This run uses the IHP SG13G2 PDK with a modified .lib file. The gates' delay, capacitance and power values were changed, so the results differ from those of the original IHP SG13G2. The other PDK files (.lef, .gds, wire RC) are unchanged.

$ cat config.mk
export PLATFORM = ihp-sg13g2
export DESIGN_NAME = dcache_ctrl
export DESIGN_NICKNAME = d
export VERILOG_FILES = /design/src/rtl/dcache_pkg.sv /design/src/rtl/dcache_line_merge.sv /design/src/rtl/dcache_ctrl.sv
export SDC_FILE = /design/constraint.sdc
export NUM_CORES = 1
export LEC_CHECK = 0
export BUFFER_PORTS_ARGS = -buffer_cell sg13g2_buf_2
export CAP_MARGIN = 20
export CORE_AREA = 35 35 381 384
export CTS_CLUSTER_DIAMETER = 60
export DETAILED_ROUTE_END_ITERATION = 10
export DIE_AREA = 0 0 416 419
export LIB_FILES = /design/modified/sg13g2_stdcell_typ_1p20V_25C.lib
export PLACE_DENSITY = 0.59
export SYNTH_ARGS = -nofsm -noshare
export SYNTH_HDL_FRONTEND = slang
export SYNTH_HIERARCHICAL = 1
export SYNTH_SLANG_ARGS = --single-unit
$ cat constraint.sdc
create_clock -name clk_i -period 1.9 [get_ports clk_i]
set_clock_uncertainty 0.1 [all_clocks]
set_input_delay 0.19 -clock clk_i [delete_from_list [all_inputs] [get_ports clk_i]]
set_output_delay 0.19 -clock clk_i [all_outputs]
set_load 0.02 [all_outputs]
$ cat src/rtl/dcache_pkg.sv
// Shared definitions for the data-cache controller: address slicing,
// SRAM tag field layout and the controller state encoding.
package dcache_pkg;

  localparam int ADDR_W   = 32;
  localparam int WORD_W   = 32;
  localparam int LINE_W   = 256;
  localparam int INDEX_W  = 4;
  localparam int OFFSET_W = 5;
  localparam int TAG_W    = 23;

  // Word select within a line is addr[4:2].
  localparam int WORD_SEL_W   = 3;
  localparam int WORD_SEL_LSB = 2;

  // Set index is addr[8:5]; tag is addr[31:9].
  localparam int INDEX_LSB = OFFSET_W;
  localparam int TAG_LSB   = OFFSET_W + INDEX_W;

  // SRAM tag field is {valid, dirty, tag}.
  localparam int SRAM_TAG_W = TAG_W + 2;
  localparam int VALID_BIT  = 24;
  localparam int DIRTY_BIT  = 23;

  typedef enum logic [1:0] {
    IDLE      = 2'd0,
    MISS      = 2'd1,
    WRITEBACK = 2'd2,
    ALLOCATE  = 2'd3
  } state_t;

endpackage

$ cat src/rtl/dcache_line_merge.sv
// Word select (loads) and word replace (stores) on a 256-bit cache line,
// indexed by the 3-bit word number addr[4:2].
module dcache_line_merge
  import dcache_pkg::*;
(
  input  logic [LINE_W-1:0]     line_i,
  input  logic [WORD_SEL_W-1:0] word_idx_i,
  input  logic [WORD_W-1:0]     word_i,
  output logic [WORD_W-1:0]     word_o,
  output logic [LINE_W-1:0]     line_o
);

  // Extract the addressed word and build the line with that word replaced.
  always_comb begin
    // NOTE: every output gets a value before any conditional/indexed write,
    // so no path leaves a bit unassigned and no latch is inferred.
    line_o = line_i;
    word_o = line_i[word_idx_i*WORD_W +: WORD_W];
    line_o[word_idx_i*WORD_W +: WORD_W] = word_i;
  end

endmodule

$ cat src/rtl/dcache_ctrl.sv
// Data-cache controller: drives the 2-way dcache SRAM lookup/write interface,
// stalls the CPU on a miss, writes back a dirty victim, refills the line and
// replays the access. Optional performance counters are built when the macro
// DCACHE_PERF_CNT_EN is defined.
module dcache_ctrl
  import dcache_pkg::*;
(
  input  logic                  clk_i,
  input  logic                  rst_i,
  input  logic                  cpu_req_i,
  input  logic                  cpu_we_i,
  input  logic [ADDR_W-1:0]     cpu_addr_i,
  input  logic [WORD_W-1:0]     cpu_data_i,
  output logic [WORD_W-1:0]     cpu_data_o,
  output logic                  cpu_stall_o,
  output logic                  sram_enable_o,
  output logic                  sram_write_o,
  output logic [INDEX_W-1:0]    sram_addr_o,
  output logic [SRAM_TAG_W-1:0] sram_tag_o,
  output logic [LINE_W-1:0]     sram_data_o,
  input  logic [SRAM_TAG_W-1:0] sram_tag_i,
  input  logic [LINE_W-1:0]     sram_data_i,
  input  logic                  sram_hit_i,
  output logic                  mem_enable_o,
  output logic                  mem_write_o,
  output logic [ADDR_W-1:0]     mem_addr_o,
  output logic [LINE_W-1:0]     mem_data_o,
  input  logic [LINE_W-1:0]     mem_data_i,
  input  logic                  mem_ack_i
`ifdef DCACHE_PERF_CNT_EN
  ,
  output logic [31:0]           hit_cnt_o,
  output logic [31:0]           miss_cnt_o,
  output logic [31:0]           wb_cnt_o
`endif
);

  state_t                  state_q;
  logic [SRAM_TAG_W-1:0]   victim_tag_q;
  logic [LINE_W-1:0]       victim_line_q;

  logic [INDEX_W-1:0]      index;
  logic [TAG_W-1:0]        tag;
  logic [WORD_W-1:0]       load_word;
  logic [LINE_W-1:0]       store_line;
  logic                    lookup_miss;
  logic                    victim_dirty;
  logic [1:0]              unused_addr_bits;

  assign index            = cpu_addr_i[TAG_LSB-1:INDEX_LSB];
  assign tag              = cpu_addr_i[ADDR_W-1:TAG_LSB];
  assign lookup_miss      = (state_q == IDLE) && cpu_req_i && !sram_hit_i;
  assign victim_dirty     = victim_tag_q[VALID_BIT] && victim_tag_q[DIRTY_BIT];
  // Byte-within-word bits do not matter for word-sized accesses.
  assign unused_addr_bits = cpu_addr_i[WORD_SEL_LSB-1:0];

  dcache_line_merge u_line_merge (
    .line_i     (sram_data_i),
    .word_idx_i (cpu_addr_i[WORD_SEL_LSB +: WORD_SEL_W]),
    .word_i     (cpu_data_i),
    .word_o     (load_word),
    .line_o     (store_line)
  );

  // Controller state sequencing: lookup, optional writeback, refill, replay.
  always_ff @(posedge clk_i) begin
    // NOTE: sequential state uses non-blocking assignments so every register
    // samples pre-edge values regardless of statement order.
    if (rst_i) begin
      state_q <= IDLE;
    end else begin
      unique case (state_q)
        IDLE:      if (cpu_req_i && !sram_hit_i) state_q <= MISS;
        MISS:      state_q <= victim_dirty ? WRITEBACK : ALLOCATE;
        WRITEBACK: if (mem_ack_i) state_q <= ALLOCATE;
        ALLOCATE:  if (mem_ack_i) state_q <= IDLE;
        default:   state_q <= IDLE;
      endcase
    end
  end

  // Capture the LRU victim reported by the SRAM on the missing lookup.
  always_ff @(posedge clk_i) begin
    // NOTE: victim storage is pure data qualified by the state register, so it
    // carries no reset; it is always reloaded before it is consumed.
    if (lookup_miss) begin
      victim_tag_q  <= sram_tag_i;
      victim_line_q <= sram_data_i;
    end
  end

  // Output decode from the current state and the live CPU/SRAM/memory inputs.
  always_comb begin
    cpu_data_o    = '0;
    cpu_stall_o   = 1'b0;
    sram_enable_o = 1'b0;
    sram_write_o  = 1'b0;
    sram_addr_o   = '0;
    sram_tag_o    = '0;
    sram_data_o   = '0;
    mem_enable_o  = 1'b0;
    mem_write_o   = 1'b0;
    mem_addr_o    = '0;
    mem_data_o    = '0;
    unique case (state_q)
      IDLE: begin
        if (cpu_req_i) begin
          sram_enable_o = 1'b1;
          sram_addr_o   = index;
          if (!sram_hit_i) begin
            cpu_stall_o = 1'b1;
          end else if (cpu_we_i) begin
            sram_write_o = 1'b1;
            sram_data_o  = store_line;
            sram_tag_o   = {1'b1, 1'b1, tag};
          end else begin
            cpu_data_o = load_word;
          end
        end
      end
      MISS: begin
        cpu_stall_o = 1'b1;
      end
      WRITEBACK: begin
        cpu_stall_o  = 1'b1;
        mem_enable_o = 1'b1;
        mem_write_o  = 1'b1;
        mem_addr_o   = {victim_tag_q[TAG_W-1:0], index, {OFFSET_W{1'b0}}};
        mem_data_o   = victim_line_q;
      end
      ALLOCATE: begin
        cpu_stall_o  = 1'b1;
        mem_enable_o = 1'b1;
        mem_addr_o   = {cpu_addr_i[ADDR_W-1:OFFSET_W], {OFFSET_W{1'b0}}};
        if (mem_ack_i) begin
          sram_enable_o = 1'b1;
          sram_write_o  = 1'b1;
          sram_addr_o   = index;
          sram_data_o   = mem_data_i;
          sram_tag_o    = {1'b1, 1'b0, tag};
        end
      end
      default: begin
        cpu_stall_o = 1'b0;
      end
    endcase
  end

`ifdef DCACHE_PERF_CNT_EN
  logic replay_q;

  // Hit/miss/writeback event counters; the post-refill replay is not a hit.
  always_ff @(posedge clk_i) begin
    if (rst_i) begin
      replay_q   <= 1'b0;
      hit_cnt_o  <= '0;
      miss_cnt_o <= '0;
      wb_cnt_o   <= '0;
    end else begin
      replay_q <= (state_q == ALLOCATE) && mem_ack_i;
      if ((state_q == IDLE) && cpu_req_i && sram_hit_i && !replay_q)
        hit_cnt_o <= hit_cnt_o + 32'd1;
      if (lookup_miss)
        miss_cnt_o <= miss_cnt_o + 32'd1;
      if ((state_q == WRITEBACK) && mem_ack_i)
        wb_cnt_o <= wb_cnt_o + 32'd1;
    end
  end
`endif

endmodule

$ cat ihp-sg13g2_excerpts/config.mk
# Some lines of ihp-sg13g2/config.mk
# The design's config.mk overrides what is set with ?=.
export DONT_USE_CELLS += \
sg13g2_lgcp_1 \
sg13g2_sighold \
sg13g2_slgcp_1 \
sg13g2_dfrbp_2
export IO_PLACER_V ?= Metal2
export IO_PLACER_H ?= Metal3
export MIN_ROUTING_LAYER    ?= Metal2
export MAX_ROUTING_LAYER    ?= Metal5
$ cat ihp-sg13g2_excerpts/tech.lef
# Some lines of ihp-sg13g2/lef/sg13g2_tech.lef
LAYER Metal2
  TYPE ROUTING ;
  DIRECTION VERTICAL ;
  PITCH 0.48 ;
  WIDTH 0.20 ;
END Metal2
LAYER Metal3
  TYPE ROUTING ;
  DIRECTION HORIZONTAL ;
  PITCH 0.42 ;
  WIDTH 0.20 ;
END Metal3
LAYER Metal4
  TYPE ROUTING ;
  DIRECTION VERTICAL ;
  PITCH 0.48 ;
  WIDTH 0.20 ;
END Metal4
LAYER Metal5
  TYPE ROUTING ;
  DIRECTION HORIZONTAL ;
  PITCH 0.42 ;
  WIDTH 0.20 ;
END Metal5
# Some lines of ihp-sg13g2/lef/sg13g2_stdcell.lef
SITE CoreSite
  CLASS CORE ;
  SIZE 0.48 BY 3.78 ;
END CoreSite
$ cat ihp-sg13g2_excerpts/setRC.tcl
# Some lines of ihp-sg13g2/setRC.tcl
# Resistance in kohm and capacitance in pF, per um of wire. Final timing uses extracted values instead.
set_layer_rc -layer Metal2 -resistance 2.53519E-03 -capacitance 1.69121E-04
set_layer_rc -layer Metal3 -resistance 1.54329E-03 -capacitance 1.82832E-04
set_layer_rc -layer Metal4 -resistance 6.31424E-04 -capacitance 1.66454E-04
set_layer_rc -layer Metal5 -resistance 6.84051E-04 -capacitance 8.57431E-05
set_wire_rc -signal -resistance 2.07259E-03 -capacitance 1.73072E-04
set_wire_rc -clock -resistance 2.48603E-03 -capacitance 1.44812E-04
$ cat ihp-sg13g2_excerpts/modified/cells.lib
/* Modified .lib (not the original IHP SG13G2 values) */
/* An excerpt, not the whole library; the values are the modified ones that the flow read. Cells:
   for some kinds of gate, the type with the most total area after synthesis (run 1). It also covers
   part of the worst setup path after layout (run 1). Delay tables are given for some arcs of that
   path, cut to the rows and columns near its slews and loads. The other tables are samples, cut to
   their first index points. Everything else is left out. */
/* /design/modified/sg13g2_stdcell_typ_1p20V_25C.lib (modified) */
library (sg13g2_stdcell_typ_1p20V_25C) {
  delay_model : table_lookup;
  capacitive_load_unit (1,pf);
  leakage_power_unit : "1pW";
  time_unit : "1ns";
  voltage_unit : "1V";
  input_threshold_pct_fall : 50;
  input_threshold_pct_rise : 50;
  nom_voltage : 1.2;
  output_threshold_pct_fall : 50;
  output_threshold_pct_rise : 50;
  slew_lower_threshold_pct_fall : 20;
  slew_lower_threshold_pct_rise : 20;
  slew_upper_threshold_pct_fall : 80;
  slew_upper_threshold_pct_rise : 80;
  power_lut_template (POWER_7x7ds1) {
    variable_1 : input_transition_time;
    variable_2 : total_output_net_capacitance;
  }
  lu_table_template (TIMING_DELAY_7x7ds1) {
    variable_1 : input_net_transition;
    variable_2 : total_output_net_capacitance;
  }
  power_lut_template (passive_POWER_7x1ds1) {
    variable_1 : input_transition_time;
  }
  cell (sg13g2_a21oi_1) {
    area : 9.072;
    cell_leakage_power : 89.2921;
    pin (Y) {
      direction : "output";
      function : "!((A1*A2)+B1)";
      timing () {
        related_pin : "A1";
        timing_sense : negative_unate;
        timing_type : combinational;
        cell_rise (TIMING_DELAY_7x7ds1) {
          index_1 ("0.0186, 0.0966");
          index_2 ("0.001, 0.0234, 0.039");
          values ( \
            "0.0623906, 0.237675, 0.357419", \
            "0.0966216, 0.280845, 0.401153" \
          );
        }
      }
    }
    pin (A1) {
      direction : "input";
      capacitance : 0.002381;
    }
    pin (A2) {
      direction : "input";
      capacitance : 0.0024091;
    }
    pin (B1) {
      direction : "input";
      capacitance : 0.00227385;
    }
  }
  cell (sg13g2_and2_1) {
    area : 9.072;
    cell_leakage_power : 165.132;
    pin (X) {
      direction : "output";
      function : "(A*B)";
      timing () {
        related_pin : "A";
        timing_sense : positive_unate;
        timing_type : combinational;
        cell_rise (TIMING_DELAY_7x7ds1) {
          index_1 ("0.0186, 0.0966, 0.174");
          index_2 ("0.001, 0.0234, 0.039");
          values ( \
            "0.0590048, 0.120223, 0.159119", \
            "0.0876536, 0.149738, 0.188566", \
            "0.106454, 0.169274, 0.208303" \
          );
        }
      }
      internal_power () {
        related_pin : "B";
        rise_power (POWER_7x7ds1) {
          index_1 ("0.0186, 0.0966");
          index_2 ("0.001, 0.0234");
          values ( \
            "0.00572132, 0.006016", \
            "0.00554082, 0.0058046" \
          );
        }
      }
    }
    pin (A) {
      direction : "input";
      capacitance : 0.00251713;
    }
    pin (B) {
      direction : "input";
      capacitance : 0.00251076;
    }
  }
  cell (sg13g2_buf_16) {
    area : 45.36;
    pin (X) {
      direction : "output";
      function : "A";
      timing () {
        related_pin : "A";
        timing_sense : positive_unate;
        timing_type : combinational;
        cell_fall (TIMING_DELAY_7x7ds1) {
          index_1 ("0.0186, 0.0966");
          index_2 ("0.001, 0.3744");
          values ( \
            "0.0978405, 0.200818", \
            "0.155243, 0.260226" \
          );
        }
      }
    }
    pin (A) {
      direction : "input";
      capacitance : 0.0202894;
    }
  }
  cell (sg13g2_buf_8) {
    area : 23.5872;
    cell_leakage_power : 561.079;
    pin (X) {
      direction : "output";
      function : "A";
      timing () {
        related_pin : "A";
        timing_sense : positive_unate;
        timing_type : combinational;
        cell_fall (TIMING_DELAY_7x7ds1) {
          index_1 ("0.0186, 0.0966");
          index_2 ("0.001, 0.1872");
          values ( \
            "0.0977132, 0.199305", \
            "0.155307, 0.258774" \
          );
        }
      }
    }
    pin (A) {
      direction : "input";
      capacitance : 0.0101933;
    }
  }
  cell (sg13g2_dfrbpq_1) {
    area : 48.9888;
    cell_leakage_power : 740.248;
    pin (Q) {
      direction : "output";
      function : "IQ";
    }
    pin (CLK) {
      direction : "input";
      capacitance : 0.00240962;
      internal_power () {
        rise_power (passive_POWER_7x1ds1) {
          index_1 ("0.0186, 0.0966, 0.174");
          values ( \
            "0.00773276, 0.00746235, 0.00748083" \
          );
        }
      }
    }
    pin (D) {
      direction : "input";
      capacitance : 0.00123507;
    }
    pin (RESET_B) {
      direction : "input";
      capacitance : 0.00442539;
    }
    ff (IQ,IQN) {
      clear : "RESET_B'";
      clocked_on : "CLK";
      next_state : "D";
    }
  }
  cell (sg13g2_dfrbpq_2) {
    area : 50.8032;
    pin (Q) {
      direction : "output";
      function : "IQ";
      timing () {
        related_pin : "CLK";
        timing_sense : non_unate;
        timing_type : rising_edge;
        cell_fall (TIMING_DELAY_7x7ds1) {
          index_1 ("0.0186, 0.0966, 0.174");
          index_2 ("0.001, 0.0468");
          values ( \
            "0.206827, 0.28417", \
            "0.253423, 0.330676", \
            "0.284813, 0.36206" \
          );
        }
      }
    }
    pin (CLK) {
      direction : "input";
      capacitance : 0.00241778;
    }
    pin (D) {
      direction : "input";
      capacitance : 0.00123825;
    }
    pin (RESET_B) {
      direction : "input";
      capacitance : 0.00446373;
    }
    ff (IQ,IQN) {
      clear : "RESET_B'";
      clocked_on : "CLK";
      next_state : "D";
    }
  }
  cell (sg13g2_inv_1) {
    area : 5.4432;
    cell_leakage_power : 50.4026;
    pin (Y) {
      direction : "output";
      function : "!(A)";
      timing () {
        related_pin : "A";
        timing_sense : negative_unate;
        timing_type : combinational;
        cell_rise (TIMING_DELAY_7x7ds1) {
          index_1 ("0.0186, 0.0966");
          index_2 ("0.001, 0.0234");
          values ( \
            "0.0324922, 0.134137", \
            "0.0629368, 0.201259" \
          );
        }
      }
    }
    pin (A) {
      direction : "input";
      capacitance : 0.00278143;
    }
  }
  cell (sg13g2_mux2_1) {
    area : 18.144;
    cell_leakage_power : 177.364;
    pin (X) {
      direction : "output";
      function : "(!S*A0)+(S*A1)";
      timing () {
        related_pin : "A0";
        timing_sense : positive_unate;
        timing_type : combinational;
        cell_rise (TIMING_DELAY_7x7ds1) {
          index_1 ("0.0186, 0.0966");
          index_2 ("0.001, 0.0234, 0.039");
          values ( \
            "0.0715415, 0.135491, 0.175688", \
            "0.103701, 0.167952, 0.208236" \
          );
        }
      }
      internal_power () {
        related_pin : "S";
        rise_power (POWER_7x7ds1) {
          index_1 ("0.0186, 0.0966");
          index_2 ("0.001, 0.0234");
          values ( \
            "0.00771525, 0.00803876", \
            "0.00763762, 0.00794472" \
          );
        }
      }
    }
    pin (A0) {
      direction : "input";
      capacitance : 0.00233566;
    }
    pin (A1) {
      direction : "input";
      capacitance : 0.00242307;
    }
    pin (S) {
      direction : "input";
      capacitance : 0.00424226;
    }
  }
  cell (sg13g2_nand2_1) {
    area : 7.2576;
    cell_leakage_power : 90.1826;
    pin (Y) {
      direction : "output";
      function : "!(A*B)";
    }
    pin (A) {
      direction : "input";
      capacitance : 0.00279935;
    }
    pin (B) {
      direction : "input";
      capacitance : 0.00288878;
    }
  }
  cell (sg13g2_nand2_2) {
    area : 10.8864;
    pin (Y) {
      direction : "output";
      function : "!(A*B)";
      timing () {
        related_pin : "A";
        timing_sense : negative_unate;
        timing_type : combinational;
        cell_fall (TIMING_DELAY_7x7ds1) {
          index_1 ("0.0966, 0.174, 0.3294");
          index_2 ("0.001, 0.0468");
          values ( \
            "0.0783494, 0.273515", \
            "0.0973396, 0.331407", \
            "0.1229, 0.422491" \
          );
        }
      }
    }
    pin (A) {
      direction : "input";
      capacitance : 0.00542387;
    }
    pin (B) {
      direction : "input";
      capacitance : 0.00554174;
    }
  }
  cell (sg13g2_nor2_2) {
    area : 10.8864;
    pin (Y) {
      direction : "output";
      function : "!(A+B)";
      timing () {
        related_pin : "A";
        timing_sense : negative_unate;
        timing_type : combinational;
        cell_rise (TIMING_DELAY_7x7ds1) {
          index_1 ("0.0186, 0.0966");
          index_2 ("0.001, 0.0234, 0.039");
          values ( \
            "0.058698, 0.158242, 0.225824", \
            "0.0934649, 0.203978, 0.272746" \
          );
        }
      }
    }
    pin (A) {
      direction : "input";
      capacitance : 0.00493282;
    }
    pin (B) {
      direction : "input";
      capacitance : 0.00476367;
    }
  }
  cell (sg13g2_nor2b_1) {
    area : 9.072;
    cell_leakage_power : 155.007;
    pin (Y) {
      direction : "output";
      function : "!(A+!B_N)";
    }
    pin (A) {
      direction : "input";
      capacitance : 0.00248496;
    }
    pin (B_N) {
      direction : "input";
      capacitance : 0.00192604;
    }
  }
  cell (sg13g2_o21ai_1) {
    area : 9.072;
    cell_leakage_power : 89.9144;
    pin (Y) {
      direction : "output";
      function : "!((A1+A2)*B1)";
      timing () {
        related_pin : "A2";
        timing_sense : negative_unate;
        timing_type : combinational;
        cell_rise (TIMING_DELAY_7x7ds1) {
          index_1 ("0.0186, 0.0966");
          index_2 ("0.001, 0.0234");
          values ( \
            "0.0666715, 0.246655", \
            "0.100203, 0.287271" \
          );
        }
      }
    }
    pin (A1) {
      direction : "input";
      capacitance : 0.00316926;
    }
    pin (A2) {
      direction : "input";
      capacitance : 0.00314016;
    }
    pin (B1) {
      direction : "input";
      capacitance : 0.00301705;
    }
  }
  cell (sg13g2_or2_1) {
    area : 9.072;
    cell_leakage_power : 153.959;
    pin (X) {
      direction : "output";
      function : "(A+B)";
      timing () {
        related_pin : "A";
        timing_sense : positive_unate;
        timing_type : combinational;
        cell_rise (TIMING_DELAY_7x7ds1) {
          index_1 ("0.0186, 0.0966, 0.174");
          index_2 ("0.001, 0.0234");
          values ( \
            "0.0631307, 0.137022", \
            "0.104754, 0.179231", \
            "0.131597, 0.207048" \
          );
        }
      }
    }
    pin (A) {
      direction : "input";
      capacitance : 0.00254281;
    }
    pin (B) {
      direction : "input";
      capacitance : 0.00236603;
    }
  }
  cell (sg13g2_tiehi) {
    area : 7.2576;
    cell_leakage_power : 67.3567;
    pin (L_HI) {
      direction : "output";
      function : "1";
    }
  }
  cell (sg13g2_xor2_1) {
    area : 14.5152;
    cell_leakage_power : 240.262;
    pin (X) {
      direction : "output";
      function : "(A^B)";
      timing () {
        related_pin : "A";
        timing_sense : non_unate;
        timing_type : combinational;
        cell_rise (TIMING_DELAY_7x7ds1) {
          index_1 ("0.0186, 0.0966");
          index_2 ("0.001, 0.0234, 0.039");
          values ( \
            "0.0599007, 0.19448, 0.286654", \
            "0.0890864, 0.228242, 0.320716" \
          );
        }
      }
    }
    pin (A) {
      direction : "input";
      capacitance : 0.00672197;
    }
    pin (B) {
      direction : "input";
      capacitance : 0.00600866;
    }
  }
}
(results with the modified .lib)
---- Use of the excerpt's cells after synthesis (run 1) ----
cells by type
  cell                           count  total area (um2)
  dfrbpq_1                       283    13,863.8
  mux2_1                         624    11,321.9
  and2_1                         339    3,075.4
  o21ai_1                        256    2,322.4
  nand2_1                        259    1,879.7
  buf_8                          70     1,651.1
  inv_1                          290    1,578.5
  buf_16                         33     1,496.9
  or2_1                          66     598.8
  nor2b_1                        6      54.4
  nand2_2                        2      21.8
  nor2_2                         2      21.8
  a21oi_1                        2      18.1
  xor2_1                         1      14.5
  tiehi                          1      7.3
  types not in the excerpt (16)  277    3,607.0
  all cells                      2,511  41,533.4

---- Worst setup path after layout (run 1), arc by arc ----
Loads are pin plus wire capacitance. Wire resistance can move a delay away from a plain table lookup.
launch
  path type ............................... register -> output
  launch clock arrival .................... 0.5282 ns
arc by arc
  cell      arc       edge in and out  wire delay to the input (ns)  input slew (ns)  load capacitance (pF)  cell delay (ns)
  dfrbpq_2  CLK to Q  rise to fall     0.0000                        0.0400           0.0261                 0.2617
  nor2_2    A to Y    fall to rise     0.0004                        0.0649           0.0106                 0.1248
  nand2_2   A to Y    rise to fall     0.0002                        0.0983           0.0117                 0.1245
  buf_8     A to X    fall to fall     0.0001                        0.0928           0.0526                 0.1806
  buf_16    A to X    fall to fall     0.0009                        0.0557           0.1610                 0.1623
  buf_16    A to X    fall to fall     0.0074                        0.0744           0.0493                 0.1523
  buf_16    A to X    fall to fall     0.0005                        0.0410           0.0969                 0.1399
  buf_8     A to X    fall to fall     0.0011                        0.0519           0.0128                 0.1288
  o21ai_1   A2 to Y   fall to rise     0.0001                        0.0334           0.0122                 0.1638
  buf_2     A to X    rise to rise     0.0002                        0.1720           0.0279                 0.2472
at the end point
  arrival ................................. 2.2259 ns
  required time ........................... 1.6100 ns
  setup slack ............................. -0.6159 ns

(results with the modified .lib)
==> impl_metrics.ini, run 1 <==
[global_route]
grt_pass1_vias = 26030
grt_first_pass_wirelength_mm = 268.8
grt_usage_pct = 14.75
grt-ovfl-total = 0
antenna_found_initial = 1
grt_max_degree = 9

[placed_design]
post-place-cells = 4142
port_buffers = 1209
place_hpwl_mm = 177.5
place_area_um2 = 55920
gp_congestion = 0.6633

[floorplanning]
ios = 1217
initial_core_util_pct = 34.94
die_w_um = 416
die_area_um2 = 174300
fp-row-count = 91
tap-cell-count = 0
die_h_um = 419
core-area_um2 = 118900

[clocking]
clk_latency_ns = 0.53
ctsHtreeMaxLevel = 3
root_buffer = buf_16
max-clock-path-buffers = 3
cts_tree = built
cts_made_buffers = 58
clk_pin_slew_ns = 0.04
clock_sinks = 283

[setup_path]
cp.arrival_ns = 2.23
crit_start = state_q[0]$_SDFFE_PP0P_
path_common_cell = buf_16
end_kind = output port
r2r_cells = 8
slowest_delay_ns = 0.26
crit_chain = nor2_2 > nand2_2 > buf_8 > buf_16 > buf_16 > buf_16 > buf_8 > o21ai_1 > buf_2
crit_required_ns = 1.61
r2r-start = state_q[1]$_SDFFE_PP0P_
start_kind = flop
path_class = reg -> out
slowest_stage = dfrbpq_2
critPathMaxFanout = 8

[finish]
fin_area_um2 = 71650
fill_cells = 5913
nets = 5128
synthToLayoutAreaGrowth_pct = 72.50
drive_gt1_share_pct = 38.05
multi_input_area_um2 = 21980
diodes = 0
regArea_um2 = 13870
fin_cells = 4557

[sta]
fanout_violations = 0
grt_setup_unrepaired = yes
drv_slew = 0
fmax_mhz = 397.5
hold_viol = 0
fin_ws_ns = -0.6159
setup-violations-final = 609
worst_pin_slew_ns = 0.3653
relSlewSlack_pct = 85.43
fin_crit_ns = 2.516
period_share_pct = 132.4

[pwr]
ir_worst_vdd_uv = 9263
powerDensity_nw_per_um2 = 276.6
leakagePower_nw = 4105

[yosys]
synth_top_area_share_pct = 33.38
ys_types = 31
syn_inst = 2511
synth_warnings = 4
yosysMostFrequentCell = mux2_1
syn_avg_cell_area_um2 = 16.54
syn-cell-area_um2 = 41530
synth_common_cells = 624 x mux2_1, 339 x and2_1, 290 x inv_1
yosysSeqAreaShare_pct = 33.38
synth_largest_area_cell = dfrbpq_1
ys_ff_latch = 283
yosys-top-cells-area = dfrbpq_1 33%, mux2_1 27%, and2_1 7.4%
synth_top_flop_cell = dfrbpq_1

[routing]
routed_wl_mm = 213.3
dr.first_iter.drc_count = 2110
drtPass1Iterations = 4
dr_total_vias = 26300
postRouteAntennaNets = 0
drc = 0
avgRoutedWirePerCell_um = 46.81
viasPerCell = 5.772

[hold_path]
min_path_cells = 5
hp-start = mem_ack_i
hold_path.class = in -> reg

[outcome]
outcome = finished, violations left
violations = setup timing

[job]
maxCapViolCount = 0
## where the power goes
group          switching (W)  internal, W  total (W)
Combinational        0.00322      0.00311    0.00634
Sequential          0.000620      0.00720    0.00782
Clock                0.00249      0.00317    0.00566
## final cells by class
| cell class | count | area share, % |
|---|---|---|
| timing repair buffer | 1900 | 40.20 |
| sequential | 283 | 19.36 |
| clock inverter | 17 | 0.1975 |
| tie | 288 | 2.917 |
| clock buffer | 79 | 4.417 |
| inverter | 291 | 2.236 |
| multi-input combinational | 1699 | 30.68 |
## cell usage in the layout (no fill, tap or decap)
| master | count |
|---|---|
| nor3_2 | 3 |
| o21ai_1 | 256 |
| buf_8 | 367 |
| mux4_1 | 32 |
| a22oi_1 | 1 |
| buf_1 | 90 |
| buf_2 | 1005 |
| nand2b_1 | 33 |
| tiehi | 283 |
| nor2b_2 | 2 |
| nor3_1 | 1 |
| buf_4 | 56 |
| nor2_2 | 2 |
| dfrbpq_2 | 2 |
| or2_1 | 66 |
| inv_4 | 6 |
| xor2_1 | 1 |
| and3_1 | 34 |
| and3_2 | 1 |
| a21oi_1 | 2 |
| dlygate4sd3_1 | 282 |
| mux2_1 | 624 |
| inv_2 | 12 |
| a21o_2 | 1 |
| inv_8 | 1 |
| and2_1 | 295 |
| nand3b_1 | 2 |
| nand2_1 | 208 |
| nand2_2 | 53 |
| inv_1 | 289 |
| nand3_1 | 33 |
| nor2b_1 | 5 |
| dfrbpq_1 | 281 |
| and2_2 | 44 |
| tielo | 5 |
| buf_16 | 179 |
## metrics by stage
step	hold WS (ns)	worst slack [ns]	setup TNS [ns]	util (%)	power, W
floorplan	0.1573	0.1515	0	-	0.01062
global placement	0.2460	-0.6467	-70.34	47.01	0.01277
detailed placement	0.2473	-0.6352	-76.77	47.04	0.01283
CTS	0.04172	-0.7457	-320.32	56.50	0.01916
global route	0.1412	-0.7882	-356.21	60.27	0.02053
finish	0.1986	-0.6159	-242.31	60.27	0.01982
## routing by layer
metal,wire [um],track usage [%],vias to the layer above
Metal5,639,0.08955,-
Metal4,10210,0.5876,39
Metal3,96810,24.75,1199
Metal2,105700,34.43,12830
Metal1,-,-,12230
## worst max-delay path: cells and delay by family (launching register included)
kind | cells | cell delay (ns)
buffers and inverters | 6 | 1.01
DFF | 1 | 0.26
and+or+nand+nor | 2 | 0.24
AOI/OAI and AO/OA | 1 | 0.16
## kinds of logic after synthesis
kind of cell	Yosys count	synth area share, %
AOI/OAI and AO/OA	260	5.692
xor gates and xnor gates	1	0.03495
buffers and inverters	527	14.33
DFF	283	33.38
muxes	656	30.20
other	2	0.03495
and+or+nand+nor	782	16.33
## what timing repair did
| item | 4_1_cts | 5_1_grt |
|---|---|---|
| setup buffers | 26 | 16 |
| endpoints found under the hold margin | 283 | 0 |
| hold buffers | 282 | 0 |
| resized for setup | 295 | 453 |
| cloned | 0 | 0 |
| endpoints found under the setup margin | 611 | 681 |
| pin swaps | 33 | 61 |
## sequential cells by signal (all words and copies together) (netlist names)
register / count
victim_line_q: 256
victim_tag_q: 25
state_q: 2
## worst paths after layout
| path | endpoint | slack, ns |
|---|---|---|
| setup reg to reg | victim_line_q[193]$_DFFE_PP_ | -0.26 |
| setup / recovery | sram_data_o[185] | -0.62 |
| hold / removal | state_q[0]$_SDFFE_PP0P_ | 0.20 |
| hold reg to reg | victim_line_q[108]$_DFFE_PP_ | 0.26 |
No activity file was read; power rests on OpenSTA's default activity.
==> inputs of run 2 (changes only) <==
==> constraint.sdc (replaced) <==
create_clock -name clk_i -period 1.9 [get_ports clk_i]
set_clock_uncertainty 0.1 [all_clocks]
set_input_delay 0.38 -clock clk_i [delete_from_list [all_inputs] [get_ports clk_i]]
set_output_delay 0.38 -clock clk_i [all_outputs]
set_load 0.02 [all_outputs]
(results with the modified .lib)
==> run 2 against run 1 <==
Compared with the run above: the flow still finishes with violations (setup timing); count of clock-buffer cells in the layout grew 4; non-clock buffer count rose by 57; sequential share of layout area is 0.60 points lower; cell count grew 1.4%; clock power is 1% higher; first-iteration DRC count is 6.7% lower; utilization is 1.9 points higher; largest cell class unchanged; combinational power increased by 3.9%; critical endpoint is now sram_data_o[222]; critical path type unchanged.
==> impl_metrics.ini, run 2 (same netlist as run 1, synthesis figures left out) <==
[setup_path]
start_kind = flop
cp.arrival_ns = 2.27
slowest_delay_ns = 0.31
r2r_slack_ns = -0.24
r2r_cells = 10
crit_chain = nor2_2 > nand2_2 > buf_1 > buf_8 > buf_8 > o21ai_1 > buf_2
critPathTopFamily = buffers and inverters
critPathMaxFanout = 6
slowest_stage = buf_2
path_class = reg -> out
path_common_cell = buf_8
crit_required_ns = 1.42
crit_start = state_q[1]$_SDFFE_PP0P_
crit_buf_inv = 4
regToRegEndpoint = victim_line_q[64]$_DFFE_PP_
r2r-start = state_q[1]$_SDFFE_PP0P_
end_kind = output port

[finish]
regMostFlops = victim_line_q
most-common-layout-cells = 955 x buf_2, 624 x mux2_1, 448 x buf_8, 288 x inv_1, 283 x tiehi
top_regs = victim_line_q x256, victim_tag_q x25, state_q x2
fin_util_pct = 62.18
fin_cells = 4621
nets = 5186
drive_gt1_share_pct = 38.43
synthToLayoutAreaGrowth_pct = 77.98
diodes = 0
fin_area_um2 = 73920
largest_register_ffs = 256
final_common_cell = buf_2

[global_route]
grt_pass1_vias = 26230
antenna_found_initial = 0
grt-ovfl-total = 0
grt_max_degree = 9
grt_usage_pct = 14.55
grt_first_pass_wirelength_mm = 266.6

[clocking]
max-clock-path-buffers = 3
clk_latency_ns = 0.53
clk_pin_slew_ns = 0.04
cts_made_buffers = 59
root_buffer = buf_16
ctsHtreeMaxLevel = 3
cts_tree = built
clock_sinks = 283

[hold_path]
hold_end = victim_line_q[155]$_DFFE_PP_
hold_path.class = in -> reg
hp-start = sram_data_i[155]
min_path_cells = 2

[pwr]
pwr-share-seq_pct = 38.9
leakagePower_nw = 3983
ir_worst_vdd_uv = 8411
p_clk_share_pct = 28.4
pwr-share-comb_pct = 32.6
power_w = 0.02019
p_int_w = 0.01377
powerDensity_nw_per_um2 = 273.1
switching_power_w = 0.006416
p_sw_share_pct = 31.79

[sta]
fmax_mhz = 364.3
relSlewSlack_pct = 84.50
drv_slew = 0
fin_crit_ns = 2.745
fanout_violations = 0
hold_viol = 0
grt_setup_unrepaired = yes
setup-violations-final = 810
worst_pin_slew_ns = 0.3886
fin_ws_ns = -0.8450
period_share_pct = 144.5

[floorplanning]
die_h_um = 419
tap-cell-count = 0
die_area_um2 = 174300
fp-row-count = 91
die_w_um = 416
ios = 1217
core-area_um2 = 118900
initial_core_util_pct = 34.94

[routing]
drtPass1Iterations = 5
avgRoutedWirePerCell_um = 45.38
viasPerCell = 5.702
dr_total_vias = 26350
postRouteAntennaNets = 0
routed_wl_mm = 209.7
dr.first_iter.drc_count = 1968
drc = 0

[placed_design]
post-place-ws_ns = -1.063
gp_congestion = 0.6512
place_hpwl_mm = 173.2
place_area_um2 = 56280
port_buffers = 1209
post-place-cells = 4190

[job]
maxCapViolCount = 0

[outcome]
outcome = finished, violations left
violations = setup timing
-- run 2: worst max path at each step --
stage                       endpoint  cells after the start  slack (ns)
detailed placement    cpu_data_o[23]                      8       -1.06
CTS                 sram_data_o[116]                      7       -0.90
finish              sram_data_o[222]                      7       -0.85
global route         sram_data_o[44]                      7       -1.00
global placement      cpu_data_o[23]                      8       -1.05
floorplan           sram_data_o[194]                      8       -0.05
-- run 2: final cells by class --
| type | count | area [um2] |
|---|---|---|
| inverters | 291 | 1600 |
| fillers | 5828 | 44960 |
| flip-flops and latches | 283 | 13870 |
| clock inverters | 20 | 177.8 |
| clock buffers | 83 | 3210 |
| tie cells | 288 | 2090 |
| multi-input cells | 1699 | 21930 |
| repair buffers | 1957 | 31040 |
-- run 2: through the flow --
stage / hold slack (ns) / setup TNS, ns
after floorplan: 0.2347 / -2.584
after global placement: 0.2461 / -348.08
after detailed placement: 0.2472 / -374.05
after CTS: 0.001517 / -492.61
after global routing: 0.003138 / -547.88
final: 0.07527 / -403.67
-- run 2: what timing repair did --
action                                  4_1_cts  5_1_grt
pin swaps                                    78       89
hold endpoints to repair                    273        0
endpoints found under the setup margin      674      883
setup buffers                                23       40
resized for setup                           525      382
hold buffers                                272        0
-- run 2: power groups by stage --
stage	clock, W	sequential, W	combinational (W)
floorplan	0	0.00757	0.00306
global placement	0	0.00783	0.00493
detailed placement	0	0.00787	0.00495
CTS	0.00574	0.00781	0.00605
finish	0.00574	0.00786	0.00659
global route	0.00602	0.00797	0.00695
-- run 2: metal layers --
layer	track usage, %	up-vias	routed length (um)
Metal5	0	-	184
Metal4	0.1133	12	9038
Metal3	24.12	1095	94070
Metal2	34.90	12880	106400
Metal1	-	12370	-
==> inputs of run 3 (changes only) <==
--- a/config.mk
+++ b/config.mk
@@ -12,7 +12,6 @@
 export DETAILED_ROUTE_END_ITERATION = 10
 export DIE_AREA = 0 0 416 419
 export LIB_FILES = /design/modified/sg13g2_stdcell_typ_1p20V_25C.lib
-export PLACE_DENSITY = 0.59
 export SYNTH_ARGS = -nofsm -noshare
 export SYNTH_HDL_FRONTEND = slang
 export SYNTH_HIERARCHICAL = 1
(results with the modified .lib)
==> run 3 against run 2 <==
Compared with the run above: the flow still finishes with violations (setup timing); wire length grew 0.91%; final area shrank 3.2%; clock power shrank 13%; combinational power shrank 3%; utilization shrank 2.0 points; critical endpoint is now sram_tag_o[15]; largest cell class unchanged; highest routed layer unchanged.
==> impl_metrics.ini, run 3 (same netlist as run 1, synthesis figures left out) <==
[global_route]
grt_first_pass_wirelength_mm = 265.5
grt_pass1_vias = 25950
grt_usage_pct = 14.52
antenna_found_initial = 2
grt-ovfl-total = 0
grt_max_degree = 9

[floorplanning]
core-area_um2 = 118900
ios = 1217
fp-row-count = 91
die_w_um = 416
tap-cell-count = 0
initial_core_util_pct = 34.94
die_h_um = 419
die_area_um2 = 174300

[finish]
regMostFlops = victim_line_q
synthToLayoutAreaGrowth_pct = 72.26
diodes = 0
drive_gt1_share_pct = 37.44
fin_util_pct = 60.18
multi_input_area_um2 = 21910
fin_area_um2 = 71550
most-common-layout-cells = 966 x buf_2, 624 x mux2_1, 408 x buf_8, 289 x inv_1, 283 x tiehi
fill_cells = 5766
top_regs = victim_line_q x256, victim_tag_q x25, state_q x2
nets = 5135
largest_register_ffs = 256
regArea_um2 = 13870
final_common_cell = buf_2

[pwr]
powerDensity_nw_per_um2 = 269.3
p_int_w = 0.01310
p_clk_share_pct = 26.0
pwr-share-seq_pct = 40.7
switching_power_w = 0.006158
leakagePower_nw = 4159
ir_worst_vdd_uv = 9155
pwr-share-comb_pct = 33.3
p_sw_share_pct = 31.96

[clocking]
clk_pin_slew_ns = 0.04
max-clock-path-buffers = 3
cts_made_buffers = 53
root_buffer = buf_16
clk_latency_ns = 0.51
clock_sinks = 283
cts_tree = built
ctsHtreeMaxLevel = 3

[hold_path]
hold_end = victim_line_q[31]$_DFFE_PP_
hp-start = sram_data_i[31]
min_path_cells = 2
hold_path.class = in -> reg

[routing]
dr.first_iter.drc_count = 2491
wl_metal2_mm = 102.5
dr_total_vias = 26700
viasPerCell = 5.859
dr_wl_metal3_mm = 94.88
postRouteAntennaNets = 0
drtPass1Iterations = 5
routed_wl_mm = 211.6
wl_metal4_mm = 13.42
avgRoutedWirePerCell_um = 46.43
drc = 0

[setup_path]
path_class = reg -> out
r2r_cells = 9
critPathMaxFanout = 8
regToRegEndpoint = victim_line_q[187]$_DFFE_PP_
r2r_slack_ns = -0.33
cp.arrival_ns = 2.41
crit_required_ns = 1.42
slowest_delay_ns = 0.26
crit_chain = buf_1 > and3_2 > buf_2 > buf_8 > buf_8 > buf_8 > a21o_2 > buf_8 > buf_8 > and2_1 > buf_2
slowest_stage = dfrbpq_2
end_kind = output port
start_kind = flop
r2r-start = state_q[0]$_SDFFE_PP0P_
path_common_cell = buf_8

[sta]
hold_viol = 0
grt_setup_unrepaired = yes
relSlewSlack_pct = 75.65
fin_crit_ns = 2.893
fanout_violations = 0
fin_ws_ns = -0.9926
fmax_mhz = 345.7
setup-violations-final = 868
worst_pin_slew_ns = 0.6105
drv_slew = 0
period_share_pct = 152.2

[placed_design]
port_buffers = 1209
place_area_um2 = 55660
place_hpwl_mm = 174.5
gp_congestion = 0.6564

[outcome]
outcome = finished, violations left
violations = setup timing

[job]
maxCapViolCount = 0
==> run 3: changes by cell type in the layout (fill, tap and decap cells not counted), sizes merged <==
cell         delta
buf            -60
inv             -2
dlygate4sd3     -2
==> run 3: per-layer routing <==
metal,track usage [%],share of wire [%]
Metal2,33.83,48
Metal3,24.27,45
Metal4,0.7787,6.3
Metal5,0.06229,0.36
==> run 3: how the worst max path moves through the flow <==
stage | start | end | slack [ns] | cells after the start
floorplan | cpu_addr_i[3] | sram_data_o[194] | -0.05 | 8
global placement | cpu_addr_i[4] | sram_data_o[190] | -1.08 | 8
detailed placement | cpu_addr_i[4] | sram_data_o[190] | -1.11 | 8
CTS | state_q[1]$_SDFFE_PP0P_ | sram_data_o[29] | -1.00 | 8
global route | state_q[0]$_SDFFE_PP0P_ | sram_tag_o[15] | -1.14 | 11
finish | state_q[0]$_SDFFE_PP0P_ | sram_tag_o[15] | -0.99 | 11
==> run 3: repair_timing <==
item	CTS	global route
hold endpoints to repair	267	4
endpoints found under the setup margin	751	857
gates resized for setup	337	502
setup buffers	32	28
hold buffers	266	4
pin swaps	86	87
==> run 3: layout make-up <==
class | instances | share of cell area, %
Clock buffer | 66 | 3.751
Inverter | 291 | 2.234
Clock inverter | 18 | 0.1927
Multi-Input combinational cell | 1699 | 30.62
Tie cell | 288 | 2.921
Timing Repair Buffer | 1912 | 40.90
Sequential cell | 283 | 19.38
==> run 3: through the flow <==
stage | total power, W | cells | worst slack, ns | hold slack, ns | TNS [ns]
after CTS | 0.01840 | 4539 | -1.005 | 0.002641 | -495.98
final | 0.01927 | 4557 | -0.9926 | 0.08389 | -499.86
after detailed placement | 0.01274 | 4157 | -1.109 | 0.2473 | -287.26
after global routing | 0.01995 | 4557 | -1.144 | 0.008229 | -660.77
after floorplan | 0.01063 | 2797 | -0.04623 | 0.2347 | -2.584
after global placement | 0.01264 | 4151 | -1.078 | 0.2463 | -267.01
==> run 3: power groups by stage <==
stage | registers (W) | clock network (W) | logic (W)
6_report | 0.00784 | 0.00500 | 0.00642
3_3_place_gp | 0.00780 | 0 | 0.00484
5_1_grt | 0.00795 | 0.00524 | 0.00676
3_5_place_dp | 0.00785 | 0 | 0.00489
2_1_floorplan | 0.00757 | 0 | 0.00306
4_1_cts | 0.00778 | 0.00497 | 0.00565
==> run 3: worst max-delay path: cells and delay by family (launching register included) <==
family	cells	cell delay (ns)
flops	1	0.26
compound gates	1	0.16
simple gates	2	0.29
buf+inv	8	1.18
